==> src/rtl/mem_subword_responder_pkg.sv <==
// mem_resp_pkg: shared types and helpers for the sub-word memory responder.
// The size encoding matches the datapath's store-size mux.
package mem_resp_pkg;

    typedef enum logic [1:0] {
        SZ_WORD = 2'b00,
        SZ_BYTE = 2'b01,
        SZ_HALF = 2'b10,
        SZ_RSVD = 2'b11
    } size_e;

    typedef enum logic [2:0] {
        ST_IDLE,
        ST_RD,
        ST_WAIT,
        ST_WR,
        ST_DONE
    } state_e;

    // Merge store data into the word read back from RAM; untouched lanes keep
    // their old contents. Word and reserved sizes replace the whole word.
    function automatic logic [31:0] lane_merge(input logic [31:0] old_word,
                                               input logic [31:0] new_word,
                                               input size_e       size,
                                               input logic [1:0]  off);
        logic [31:0] merged;
        merged = old_word;
        case (size)
            SZ_BYTE: merged[{off, 3'b000} +: 8] = new_word[7:0];
            SZ_HALF: begin
                if (off[1]) merged[31:16] = new_word[15:0];
                else        merged[15:0]  = new_word[15:0];
            end
            default: merged = new_word;
        endcase
        return merged;
    endfunction

    // Misaligned halfword/word accesses and the reserved size are errors.
    function automatic logic align_err(input size_e size, input logic [1:0] off);
        case (size)
            SZ_WORD: return off != 2'b00;
            SZ_HALF: return off[0];
            SZ_RSVD: return 1'b1;
            default: return 1'b0;
        endcase
    endfunction

endpackage

==> src/rtl/subword_lane_align.sv <==
// subword_lane_align: picks the addressed byte/halfword lane out of a RAM word,
// moves it to bit 0 and zero-extends it. Word size passes the word through.
module subword_lane_align
    import mem_resp_pkg::*;
(
    input  logic [31:0] word,
    input  size_e       size,
    input  logic [1:0]  off,
    output logic [31:0] lane_data
);

    // Lane select and zero-extension
    always_comb begin
        lane_data = word;
        case (size)
            SZ_BYTE: lane_data = {24'b0, word[{off, 3'b000} +: 8]};
            SZ_HALF: lane_data = off[1] ? {16'b0, word[31:16]} : {16'b0, word[15:0]};
            default: lane_data = word;
        endcase
    end

endmodule

==> src/rtl/mem_subword_responder.sv <==
// mem_subword_responder: load/store responder between the core's memory port
// and a word-wide synchronous RAM. Word accesses go straight through, byte and
// halfword stores are read-modify-write, sub-word loads come back zero-extended.
// Optional: define MEMRESP_ALIGN_CHECK_EN to flag misaligned or reserved-size
// requests on resp_err (no RAM access) instead of ignoring the low address bits.
module mem_subword_responder
    import mem_resp_pkg::*;
#(
    parameter int RD_LAT = 1,
    parameter int WORDS  = 256,
    localparam int AW    = $clog2(WORDS)
) (
    input  logic          Clk,
    input  logic          reset,
    input  logic          req_valid,
    input  logic          req_wr,
    input  logic [1:0]    req_size,
    input  logic [31:0]   req_addr,
    input  logic [31:0]   req_wdata,
    output logic          busy,
    output logic          resp_valid,
    output logic [31:0]   resp_rdata,
    output logic          resp_err,
    output logic [AW-1:0] ram_addr,
    output logic          ram_wr,
    output logic [31:0]   ram_wdata,
    input  logic [31:0]   ram_rdata
);

    state_e      state;
    logic [1:0]  wait_cnt;
    logic        lat_wr;
    size_e       lat_size;
    logic [1:0]  lat_off;
    logic [31:0] lat_wdata;
    logic [31:0] load_data;
    logic        req_bad;
    logic        req_word;
    logic        unused_addr_bits;

    // Byte address bits above the RAM depth do not select anything.
    assign unused_addr_bits = ^req_addr[31:AW+2];

    // Reserved size behaves as a word whenever it is not flagged as an error.
    assign req_word = (size_e'(req_size) == SZ_WORD) || (size_e'(req_size) == SZ_RSVD);

`ifdef MEMRESP_ALIGN_CHECK_EN
    assign req_bad = align_err(size_e'(req_size), req_addr[1:0]);
`else
    assign req_bad = 1'b0;
`endif

    subword_lane_align u_align (
        .word      (ram_rdata),
        .size      (lat_size),
        .off       (lat_off),
        .lane_data (load_data)
    );

    // Request FSM; every port output is a register updated on the transition.
    // WAIT spans the RAM read latency so ram_rdata is sampled as it turns valid.
    always_ff @(posedge Clk) begin
        if (reset) begin
            state      <= ST_IDLE;
            wait_cnt   <= '0;
            lat_wr     <= 1'b0;
            lat_size   <= SZ_WORD;
            lat_off    <= '0;
            lat_wdata  <= '0;
            busy       <= 1'b0;
            resp_valid <= 1'b0;
            resp_rdata <= '0;
            resp_err   <= 1'b0;
            ram_addr   <= '0;
            ram_wr     <= 1'b0;
            ram_wdata  <= '0;
        end else begin
            ram_wr     <= 1'b0;
            resp_valid <= 1'b0;
            case (state)
                ST_IDLE: begin
                    if (req_valid) begin
                        lat_wr    <= req_wr;
                        lat_size  <= size_e'(req_size);
                        lat_off   <= req_addr[1:0];
                        lat_wdata <= req_wdata;
                        busy      <= 1'b1;
                        if (req_bad) begin
                            resp_valid <= 1'b1;
                            resp_err   <= 1'b1;
                            resp_rdata <= '0;
                            state      <= ST_DONE;
                        end else if (req_wr && req_word) begin
                            ram_addr  <= req_addr[AW+1:2];
                            ram_wdata <= req_wdata;
                            ram_wr    <= 1'b1;
                            state     <= ST_WR;
                        end else begin
                            ram_addr <= req_addr[AW+1:2];
                            state    <= ST_RD;
                        end
                    end
                end
                ST_RD: begin
                    wait_cnt <= 2'(RD_LAT - 1);
                    state    <= ST_WAIT;
                end
                ST_WAIT: begin
                    if (wait_cnt == 2'd0) begin
                        if (lat_wr) begin
                            ram_wdata <= lane_merge(ram_rdata, lat_wdata, lat_size, lat_off);
                            ram_wr    <= 1'b1;
                            state     <= ST_WR;
                        end else begin
                            resp_rdata <= load_data;
                            resp_valid <= 1'b1;
                            state      <= ST_DONE;
                        end
                    end else begin
                        wait_cnt <= wait_cnt - 2'd1;
                    end
                end
                ST_WR: begin
                    resp_valid <= 1'b1;
                    state      <= ST_DONE;
                end
                ST_DONE: begin
                    busy       <= 1'b0;
                    resp_err   <= 1'b0;
                    resp_rdata <= '0;
                    ram_addr   <= '0;
                    ram_wdata  <= '0;
                    state      <= ST_IDLE;
                end
                default: state <= ST_IDLE;
            endcase
        end
    end

endmodule

==> config.mk <==
export PLATFORM = asap7
export DESIGN_NAME = mem_subword_responder
export DESIGN_NICKNAME = d
export VERILOG_FILES = /design/src/rtl/mem_subword_responder_pkg.sv /design/src/rtl/subword_lane_align.sv /design/src/rtl/mem_subword_responder.sv
export SDC_FILE = /design/constraint.sdc
export NUM_CORES = 1
export LEC_CHECK = 0
export ABC_AREA = 1
export BUFFER_PORTS_ARGS = -buffer_cell BUFx4_ASAP7_75t_R
export CAP_MARGIN = 25
export CORE_ASPECT_RATIO = 0.9
export CORE_MARGIN = 0.5
export CORE_UTILIZATION = 40
export CORNER = TC
export CTS_CLUSTER_DIAMETER = 8
export DETAILED_ROUTE_END_ITERATION = 7
export GPL_TIMING_DRIVEN = 0
export PLACE_DENSITY = 0.66
export SYNTH_ARGS = -nofsm -noshare
export SYNTH_HDL_FRONTEND = slang
export SYNTH_SLANG_ARGS = --single-unit
==> constraint.sdc <==
# times in ps, capacitances in fF
create_clock -name Clk -period 420 [get_ports Clk]
set_input_delay 21 -clock Clk [delete_from_list [all_inputs] [get_ports Clk]]
set_output_delay 21 -clock Clk [all_outputs]
set_load 3 [all_outputs]
==> run_results.csv, run 1 <==
group,metric,value,unit
global_routing,track_usage,0.116,
timing,fin_crit,356,ps
setup_path,start_kind,"flop",
place,placed_cell_area,133,µm²
clock_network,post_cts_resized,0,
setup_path,critical-path-top-delay-family,"simple AND/OR/NAND/NOR gates",
floorplan,rows,59,
routing,drt-total-wl,2980,µm
setup_path,critical_path_class,"flop to flop",
synthesis,ys_async_sr_fraction,0,
setup_path,critPathSlowestCell,"DFFHQNx1",
synthesis,synth_commonest_cells,"139 x NOR2x1, 120 x INVx1, 118 x NAND2x1",
synthesis,avgSynthCellArea,0.117,µm²
setup_path,required,492,ps
floorplan,core_area,281,µm²
outcome,status,"finished clean",
synthesis,yosys.area.top_type_share,0.301,
setup_path,slowest_delay,76,ps
global_routing,grt_pass1_vias,8751,
routing,dr.pass1.iters,4,
timing,setup_viol,0,
place,port_buffers,154,
setup_path,crit_start,"state[0]$_SDFFE_PP0P_",
setup_path,r2r-start,"state[0]$_SDFFE_PP0P_",
global_routing,overflow,0,
synthesis,postSynthCellCount,972,
clock_network,cts_tree,"built",
clock_network,cts_sinks,117,
floorplan,initial_utilization,0.403,
synthesis,ys_warn_count,1,
finish,n_fill_cell,1565,
floorplan,die_area,318,µm²
clock_network,cts.path.max_buffers,2,
clock_network,cts_max_level,4,
finish,diodes,0,
timing,rsz0062_at_grt,"false",
power_and_ir_drop,powerDensity,11800,nW/µm²
floorplan,num_io_pins,178,
routing,drtIter0Drc,184,
power_and_ir_drop,p_total,1.76,mW
routing,drc,0,
global_routing,grt_pass1_wl,4510,µm
synthesis,syn_nets,1074,
timing,fin_skew,4.93,ps
power_and_ir_drop,power_leakage,139,nW
min_path,min_path_type,"primary input to flop",
setup_path,crit_buf_inv,2,
routing,ant_nets,0,
timing,max_freq,2810,MHz
synthesis,synth.most_common_cell,"NOR2x1",
floorplan,die_x,18.7,µm
place,dpl.hpwl,2310,µm
setup_path,path_cells,"NAND2x2 > NOR2x2 > NOR2x2 > OAI21x1 > BUFx4f > BUFx2 > NAND3x1 > NOR2x1 > NOR2x1",
clock_network,cts_hold_buf,134,
finish,syn_to_final_growth,31.6,%
setup_path,critPathMaxFanout,10,
clock_network,cts_made_buffers,17,
synthesis,ys.flop_type,"DFFHQNx1",
clock_network,clock_latency,86,ps
run,maxCapViolations,0,
synthesis,synth-seq-cells,117,
synthesis,synth.top_cells.by_area,"DFFHQNx1 30%, OAI21x1 11%, NOR2x1 11%",
setup_path,critPathCaptureType,"flop",
power_and_ir_drop,irDropWorstVdd,3.00,mV
clock_network,post-cts-setup-buffers,0,
timing,fin_crit_sh,0.848,
timing,setup_tns,0,ps
routing,vias_per_cell,6.70,
finish,nets,1384,
floorplan,die_h,17.0,µm
finish,fin_area,149,µm²
timing,finalMaxSlewViolations,0,
global_routing,grt_max_degree,17,
timing,worst_hold_slack,0.306,ps
timing,relSlewSlack,0.675,
clock_network,cts_root_buffer,"BUFx4",
routing,wl_per_cell,2.11,µm
clock_network,path_clk_slew,16,ps
synthesis,synth_area_leader_cell,"DFFHQNx1",
setup_path,worstPathArrival,428,ps
finish,layout-drive-gt1-share,0.405,
synthesis,ys_seq_area_frac,0.301,
synthesis,ys_types,28,
timing,hold_viol,0,
min_path,hp-start,"req_wdata[30]",
place,place_congestion,0.577,
routing,vias,9467,
synthesis,syn-cell-area,113,µm²
timing,worst_slew_pin_slew,104,ps
-- cells in the final DEF (no fill, tap or decap), types with 3 or more instances in the layout --
| cell type | count |
|---|---|
| INVx1 | 120 |
| BUFx3 | 6 |
| AND3x1 | 15 |
| DFFHQNx1 | 117 |
| OR3x1 | 9 |
| AOI22x1 | 5 |
| OAI21x1 | 106 |
| NOR2x1 | 139 |
| INVx5 | 3 |
| BUFx10 | 18 |
| OA21x2 | 84 |
| OA211x2 | 14 |
| NOR3x1 | 5 |
| BUFx24 | 5 |
| AOI21x1 | 64 |
| BUFx4 | 155 |
| NAND3x1 | 31 |
| NOR2x2 | 3 |
| INVx3 | 3 |
| AO22x1 | 8 |
| NAND2x1 | 118 |
| BUFx2 | 197 |
| AO32x1 | 8 |
| AND2x2 | 27 |
| AO21x1 | 22 |
-- worst min-delay path: stages --
cell     delay, ps
BUFx2           15
BUFx4           25
NAND2x1         13
OAI21x1          8
NOR2x1          10
NOR2x1           9
-- state kept, by name (all words and copies together), names as in the netlist --
name	cells
lat_wdata	32
ram_wdata	32
resp_rdata	32
ram_addr	8
state	3
lat_off	2
lat_size	2
wait_cnt	2
busy	1
lat_wr	1
ram_wr	1
resp_valid	1
-- layer usage --
metal | part of all wire | routed length [µm] | global-route usage | vias to the layer above
M7 | 0 | 0 | 0 | -
M6 | 0 | 0 | 0 | 0
M5 | 0.029 | 85 | 0.0271 | 0
M4 | 0.094 | 280 | 0.0257 | 124
M3 | 0.47 | 1390 | 0.225 | 562
M2 | 0.41 | 1220 | 0.288 | 5009
M1 | - | - | - | 3772
-- power by group --
part | internal, mW | switching, mW
clock | 0.315 | 0.164
sequential | 0.449 | 0.0363
combinational | 0.304 | 0.486
-- layout make-up --
class / count / area [µm²] / share of cell area
multi-input combinational: 663 / 68.6 / 0.460
sequential: 117 / 34.1 / 0.229
clock buffer: 24 / 5.96 / 0.0399
timing repair buffer: 291 / 25.7 / 0.172
tap: 118 / 3.44 / 0.0231
clock inverter: 8 / 0.758 / 0.00508
buffer: 69 / 5.28 / 0.0354
tie: 1 / 0.0437 / 0.000293
inverter: 122 / 5.37 / 0.0359
-- worst paths after layout --
kind	endpoint	slack, ps	cells past startpoint
worst max-delay path	ram_wdata[14]$_SDFFE_PP0P_	64	9
worst min-delay path	ram_wdata[30]$_SDFFE_PP0P_	0.3	6
worst max register to register	ram_wdata[14]$_SDFFE_PP0P_	64	9
worst min register to register	resp_rdata[12]$_SDFFE_PP0P_	63	3
-- cells by family after synthesis --
kind of cell	share of synthesized area
flops	0.301
compound gates	0.309
buf+inv	0.0939
simple gates	0.295
other cells	0.000386
xor+xnor	0.00141
-- per-stage QoR --
step | instances | setup WS, ps | util
2_1_floorplan | 972 | 104 | -
3_3_place_gp | 1244 | 60.3 | 0.471
3_5_place_dp | 1244 | 60.1 | 0.471
4_1_cts | 1410 | 62.5 | 0.530
5_1_grt | 1413 | 50.6 | 0.531
6_report | 1413 | 63.8 | 0.531
(Power assumes the default switching activity.)
==> run 2: changes to the inputs <==
--- a/config.mk
+++ b/config.mk
@@ -5,7 +5,7 @@
 export SDC_FILE = /design/constraint.sdc
 export NUM_CORES = 1
 export LEC_CHECK = 0
-export ABC_AREA = 1
+export ABC_AREA = 0
 export BUFFER_PORTS_ARGS = -buffer_cell BUFx4_ASAP7_75t_R
 export CAP_MARGIN = 25
 export CORE_ASPECT_RATIO = 0.9
@@ -15,7 +15,7 @@
 export CTS_CLUSTER_DIAMETER = 8
 export DETAILED_ROUTE_END_ITERATION = 7
 export GPL_TIMING_DRIVEN = 0
-export PLACE_DENSITY = 0.66
+export PLACE_DENSITY = 0.67
 export SYNTH_ARGS = -nofsm -noshare
 export SYNTH_HDL_FRONTEND = slang
 export SYNTH_SLANG_ARGS = --single-unit
==> constraint.sdc (replaced) <==
# times in ps, capacitances in fF
create_clock -name Clk -period 350 [get_ports Clk]
set_input_delay 17.5 -clock Clk [delete_from_list [all_inputs] [get_ports Clk]]
set_output_delay 17.5 -clock Clk [all_outputs]
set_load 3 [all_outputs]
==> run_results.csv, run 2 <==
group,metric,value,unit
place,dp_cells,1012,
floorplan,rows,54,
routing,drtIter0Drc,178,
clock_network,post-cts-setup-buffers,0,
run,maxCapViolations,0,
synthesis,ys.flop_type,"DFFHQNx1",
routing,dr.pass1.iters,4,
finish,multi_input_area,51.3,µm²
clock_network,cts_tree,"built",
synthesis,synth_area_leader_cell,"DFFHQNx1",
global_routing,overflow,0,
floorplan,die_area,271,µm²
synthesis,synth.top_cells.by_area,"DFFHQNx1 36%, OA211x2 8.1%, AO21x1 5.4%",
timing,relSlewSlack,0.777,
global_routing,grt_pass1_wl,4160,µm
synthesis,ys_async_sr_fraction,0,
synthesis,avgSynthCellArea,0.127,µm²
clock_network,path_clk_slew,15,ps
power_and_ir_drop,irDropWorstVdd,5.18,mV
timing,fin_crit,320,ps
routing,drc,0,
outcome,status,"finished clean",
setup_path,worstPathArrival,391,ps
clock_network,cts_sinks,117,
routing,vias_per_cell,7.44,
finish,diodes,0,
timing,worst_slew_pin_slew,71.3,ps
timing,setup_ws,29.9,ps
timing,max_freq,3120,MHz
finish,n_fill_cell,1280,
clock_network,cts_made_buffers,17,
finish,final_cell_mix,"170 x BUFx2, 155 x BUFx4, 117 x DFFHQNx1",
synthesis,synth_comb_area_leader,"compound AO/OA/AOI/OAI gates",
setup_path,required,421,ps
timing,fin_crit_sh,0.915,
routing,drt-total-wl,2770,µm
clock_network,cts.path.max_buffers,2,
place,place_congestion,0.572,
power_and_ir_drop,p_total,1.58,mW
finish,fin_cells,1164,
finish,ff_latch_area,34.1,µm²
clock_network,cts_max_level,4,
floorplan,initial_utilization,0.404,
timing,finalMaxSlewViolations,0,
timing,hold_viol,0,
synthesis,ys_seq_area_frac,0.357,
setup_path,start_kind,"flop",
place,dpl_worst_slack,53.2,ps
floorplan,core_area,236,µm²
power_and_ir_drop,powerDensity,12300,nW/µm²
synthesis,synth.most_common_cell,"DFFHQNx1",
finish,reg.largest.list,"lat_wdata (32), ram_wdata (32), resp_rdata (32)",
floorplan,die_x,17.3,µm
finish,nets,1146,
synthesis,synthSimpleGateAreaFrac,0.167,
synthesis,synth-seq-cells,117,
setup_path,critical_path_class,"flop to flop",
timing,fin_skew,5.18,ps
power_and_ir_drop,power_leakage,124,nW
timing,rsz0062_at_grt,"false",
finish,final_common_cell,"BUFx2",
place,port_buffers,154,
synthesis,syn-cell-area,95.5,µm²
min_path,min_path_type,"primary input to flop",
synthesis,yosys.area.top_type_share,0.357,
synthesis,synth_xor_xnor_area_share,0.00504,
timing,setup_viol,0,
timing,setup_tns,0,ps
global_routing,grt_pass1_vias,7893,
finish,syn_to_final_growth,34.5,%
synthesis,ys_types,38,
global_routing,track_usage,0.123,
setup_path,critPathMaxFanout,10,
floorplan,die_h,15.7,µm
routing,ant_nets,0,
synthesis,yosys.area_share.adder,0,
finish,layout-drive-gt1-share,0.540,
global_routing,grt_max_degree,17,
synthesis,syn_nets,852,
routing,wl_per_cell,2.38,µm
setup_path,critPathCaptureType,"flop",
place,dpl.hpwl,2090,µm
synthesis,synth_commonest_cells,"117 x DFFHQNx1, 101 x INVx1, 66 x OA211x2",
synthesis,ys_warn_count,1,
clock_network,clock_latency,83,ps
clock_network,cts_root_buffer,"BUFx4",
floorplan,num_io_pins,178,
synthesis,postSynthCellCount,750,
routing,vias,8659,
synthesis,synth-compound-area-share,0.366,
run 2: cell types whose count changed after synthesis, moves of 17 or more:
cell / previous run / this run
NOR2x1: 139 / 23
NAND2x1: 118 / 27
OAI21x1: 106 / 20
AOI21x1: 64 / 0
OA21x2: 84 / 28
OA211x2: 14 / 66
AO21x1: 22 / 59
AO32x1: 8 / 40
NAND3x1: 31 / 0
AND2x2: 27 / 56
OR2x2: 0 / 21
INVx1: 120 / 101
AOI211x1: 1 / 18
AOI221x1: 0 / 17
run 2: area by class of cell:
class,count,share of cell area
tie cells,1,0.000341
flip-flops and latches,117,0.266
clock buffers,26,0.0379
well taps,108,0.0245
multi-input cells,465,0.400
clock inverters,5,0.00307
inverters,102,0.0349
plain buffers,65,0.0429
repair buffers,275,0.191
run 2: cell families after synthesis:
group,Yosys count
DFF,117
AOI/OAI and AO/OA,285
other,1
buffers and inverters,167
and+or+nand+nor,177
xor gates and xnor gates,3
run 2: layer usage:
| metal | vias up | wire, µm | share of wire | GRT usage |
|---|---|---|---|---|
| M7 | - | 0 | 0 | 0 |
| M6 | 0 | 3 | 0.0011 | 0 |
| M5 | 2 | 67 | 0.024 | 0.0249 |
| M4 | 108 | 273 | 0.098 | 0.0281 |
| M3 | 598 | 1320 | 0.48 | 0.241 |
| M2 | 4654 | 1100 | 0.40 | 0.306 |
| M1 | 3297 | - | - | - |
run 2: stage by stage:
stage	area, µm²	hold WS, ps	util
4_1_cts	128	2.16	0.544
6_report	128	3.62	0.544
3_3_place_gp	114	56.1	0.484
3_5_place_dp	114	56.4	0.484
2_1_floorplan	95.5	35.4	-
5_1_grt	128	0.485	0.544
run 2: power breakdown:
group          switching (mW)  total [mW]  internal (mW)
clock network           0.172       0.460          0.288
logic                   0.302       0.589          0.287
registers              0.0334       0.526          0.493
run 2: path summary, 6_finish.rpt:
check                            from                           to  slack, ps  depth (start not counted)
min                     ram_rdata[17]  resp_rdata[17]$_SDFFE_PP0P_          4                          4
min reg2reg  wait_cnt[1]$_SDFFE_PP0P_     wait_cnt[1]$_SDFFE_PP0P_         56                          1
max          lat_size[1]$_SDFFE_PP0P_    ram_wdata[8]$_SDFFE_PP0P_         30                          7
max reg2reg  lat_size[1]$_SDFFE_PP0P_    ram_wdata[8]$_SDFFE_PP0P_         30                          7
run 2: critical path, stage by stage (launching register included):
cell      delay (ps)
DFFHQNx1          73
BUFx3             39
INVx1             32
OR3x1             55
OA33x2            42
AO21x1            26
AOI221x1          15
BUFx2             23
run 2: timing repair:
action,CTS,global route
endpoints found under the hold margin,101,0
resized for setup,0,0
hold buffers,121,0
==> run 3: changes to the inputs <==
--- a/config.mk
+++ b/config.mk
@@ -6,7 +6,6 @@
 export NUM_CORES = 1
 export LEC_CHECK = 0
 export ABC_AREA = 0
-export BUFFER_PORTS_ARGS = -buffer_cell BUFx4_ASAP7_75t_R
 export CAP_MARGIN = 25
 export CORE_ASPECT_RATIO = 0.9
 export CORE_MARGIN = 0.5
@@ -14,8 +13,9 @@
 export CORNER = TC
 export CTS_CLUSTER_DIAMETER = 8
 export DETAILED_ROUTE_END_ITERATION = 7
+export DONT_BUFFER_PORTS = 1
 export GPL_TIMING_DRIVEN = 0
-export PLACE_DENSITY = 0.67
+export PLACE_DENSITY = 0.6
 export SYNTH_ARGS = -nofsm -noshare
 export SYNTH_HDL_FRONTEND = slang
 export SYNTH_SLANG_ARGS = --single-unit
==> run_results.csv, run 3 (synthesis gave the netlist of run 2 again) <==
group,metric,value,unit
place,dpl.hpwl,2120,µm
routing,drt-total-wl,2940,µm
global_routing,track_usage,0.128,
routing,ant_nets,0,
clock_network,path_clk_slew,15,ps
clock_network,cts_made_buffers,17,
timing,setup_ws,15.5,ps
setup_path,path_cells,"BUFx3 > INVx1 > BUFx3 > OA211x2 > BUFx3 > OAI21x1 > BUFx2 > AO21x1 > BUFx2 > AOI221x1 > BUFx2",
timing,relSlewSlack,0.783,
setup_path,start_kind,"flop",
setup_path,slowest_delay,62,ps
finish,diodes,0,
timing,fin_crit_sh,0.956,
floorplan,core_area,236,µm²
place,dpl_worst_slack,59.0,ps
timing,max_freq,2990,MHz
setup_path,crit_buf_inv,7,
floorplan,die_h,15.7,µm
timing,setup_tns,0,ps
clock_network,cts.path.max_buffers,2,
setup_path,critical_path_class,"flop to flop",
routing,wl_per_cell,2.48,µm
finish,syn_to_final_growth,32.4,%
floorplan,die_x,17.3,µm
setup_path,required,421,ps
routing,drtIter0Drc,271,
routing,m4WireLength,363,µm
clock_network,cts_max_level,4,
place,port_buffers,0,
clock_network,clock_latency,85,ps
power_and_ir_drop,p_total,1.63,mW
min_path,min_path_type,"primary input to flop",
routing,vias_per_cell,7.59,
finish,reg.largest.list,"lat_wdata (32), ram_wdata (32), resp_rdata (32)",
global_routing,grt_pass1_vias,7779,
power_and_ir_drop,powerDensity,12900,nW/µm²
timing,fin_crit,334,ps
setup_path,critPathCaptureType,"flop",
timing,worst_slew_pin_slew,69.6,ps
finish,final_common_cell,"BUFx2",
timing,setup_viol,0,
setup_path,worstRegToRegCells,11,
timing,rsz0062_at_grt,"false",
finish,fin_cells,1186,
outcome,status,"finished clean",
run,maxCapViolations,0,
floorplan,rows,54,
setup_path,critical-path-top-delay-family,"buffers and inverters",
routing,drc,0,
timing,finalMaxSlewViolations,0,
routing,vias,9007,
setup_path,crit_start,"lat_off[1]$_SDFFE_PP0P_",
place,dp_cells,858,
power_and_ir_drop,power_leakage,118,nW
global_routing,grt_max_degree,17,
floorplan,num_io_pins,178,
floorplan,initial_utilization,0.404,
min_path,min_path_cells,5,
finish,final_cell_mix,"341 x BUFx2, 117 x DFFHQNx1, 101 x INVx1",
global_routing,grt_pass1_wl,4280,µm
setup_path,critPathSlowestCell,"DFFHQNx1",
setup_path,r2r-start,"lat_off[1]$_SDFFE_PP0P_",
place,place_congestion,0.614,
global_routing,overflow,0,
setup_path,critPathMaxFanout,10,
setup_path,cp_num_cells,11,
clock_network,cts_sinks,117,
timing,hold_viol,0,
routing,wl_m2,1040,µm
setup_path,worstPathArrival,406,ps
finish,nets,1167,
routing,dr_wl_m3,1420,µm
clock_network,cts_tree,"built",
clock_network,cts_root_buffer,"BUFx4",
timing,fin_skew,5.29,ps
floorplan,die_area,271,µm²
finish,layout-drive-gt1-share,0.549,
min_path,hp-start,"ram_rdata[0]",
power_and_ir_drop,irDropWorstVdd,6.42,mV
routing,dr.pass1.iters,4,
[run 3: worst paths after layout]
kind                               end  slack [ps]
min reg2reg   wait_cnt[1]$_SDFFE_PP0P_          57
max reg2reg  ram_wdata[8]$_SDFFE_PP0P_          16
max          ram_wdata[8]$_SDFFE_PP0P_          16
min          ram_wdata[0]$_SDFFE_PP0P_           3
[run 3: layout make-up]
cell class,instances,area (µm²)
fillers,1275,110
clock buffers,23,5.07
well taps,108,3.15
repair buffers,296,21.6
multi-input cells,465,51.3
plain buffers,65,5.51
tie cells,1,0.0437
clock inverters,9,1.11
flip-flops and latches,117,34.1
inverters,102,4.48
[run 3: worst register-to-register path: cells and delay by family (launching register included)]
| kind | cells | stage delay [ps] |
|---|---|---|
| buffers and inverters | 7 | 177 |
| AOI/OAI and AO/OA | 4 | 82 |
| DFF | 1 | 62 |
[run 3: metal layers]
layer / share of wire / vias to the layer above / GRT usage
M1: - / 3340 / -
M2: 0.35 / 4777 / 0.283
M3: 0.48 / 751 / 0.248
M4: 0.12 / 139 / 0.0500
M5: 0.039 / 0 / 0.0441
M6: 0 / 0 / 0
M7: 0 / - / 0
[run 3: power breakdown]
group          internal, mW  switching (mW)  total (mW)
Clock                 0.320           0.196       0.516
Combinational         0.277           0.313       0.589
Sequential            0.492          0.0335       0.525
Total                  1.09           0.542        1.63
[run 3: metrics by stage]
stage / util / hold WS (ps) / instance area, µm²
2_1_floorplan: - / 35.4 / 95.5
3_3_place_gp: 0.418 / 37.1 / 98.6
3_5_place_dp: 0.418 / 37.2 / 98.6
4_1_cts: 0.500 / -38.0 / 118
5_1_grt: 0.535 / 0.135 / 126
6_report: 0.535 / 2.93 / 126
[run 3: repair_timing]
| item | 4_1_cts | 5_1_grt |
|---|---|---|
| setup buffers | 0 | 2 |
| hold buffers | 181 | 113 |
| hold endpoints to repair | 116 | 90 |
| setup endpoints to repair | 0 | 7 |
| resized for setup | 0 | 0 |
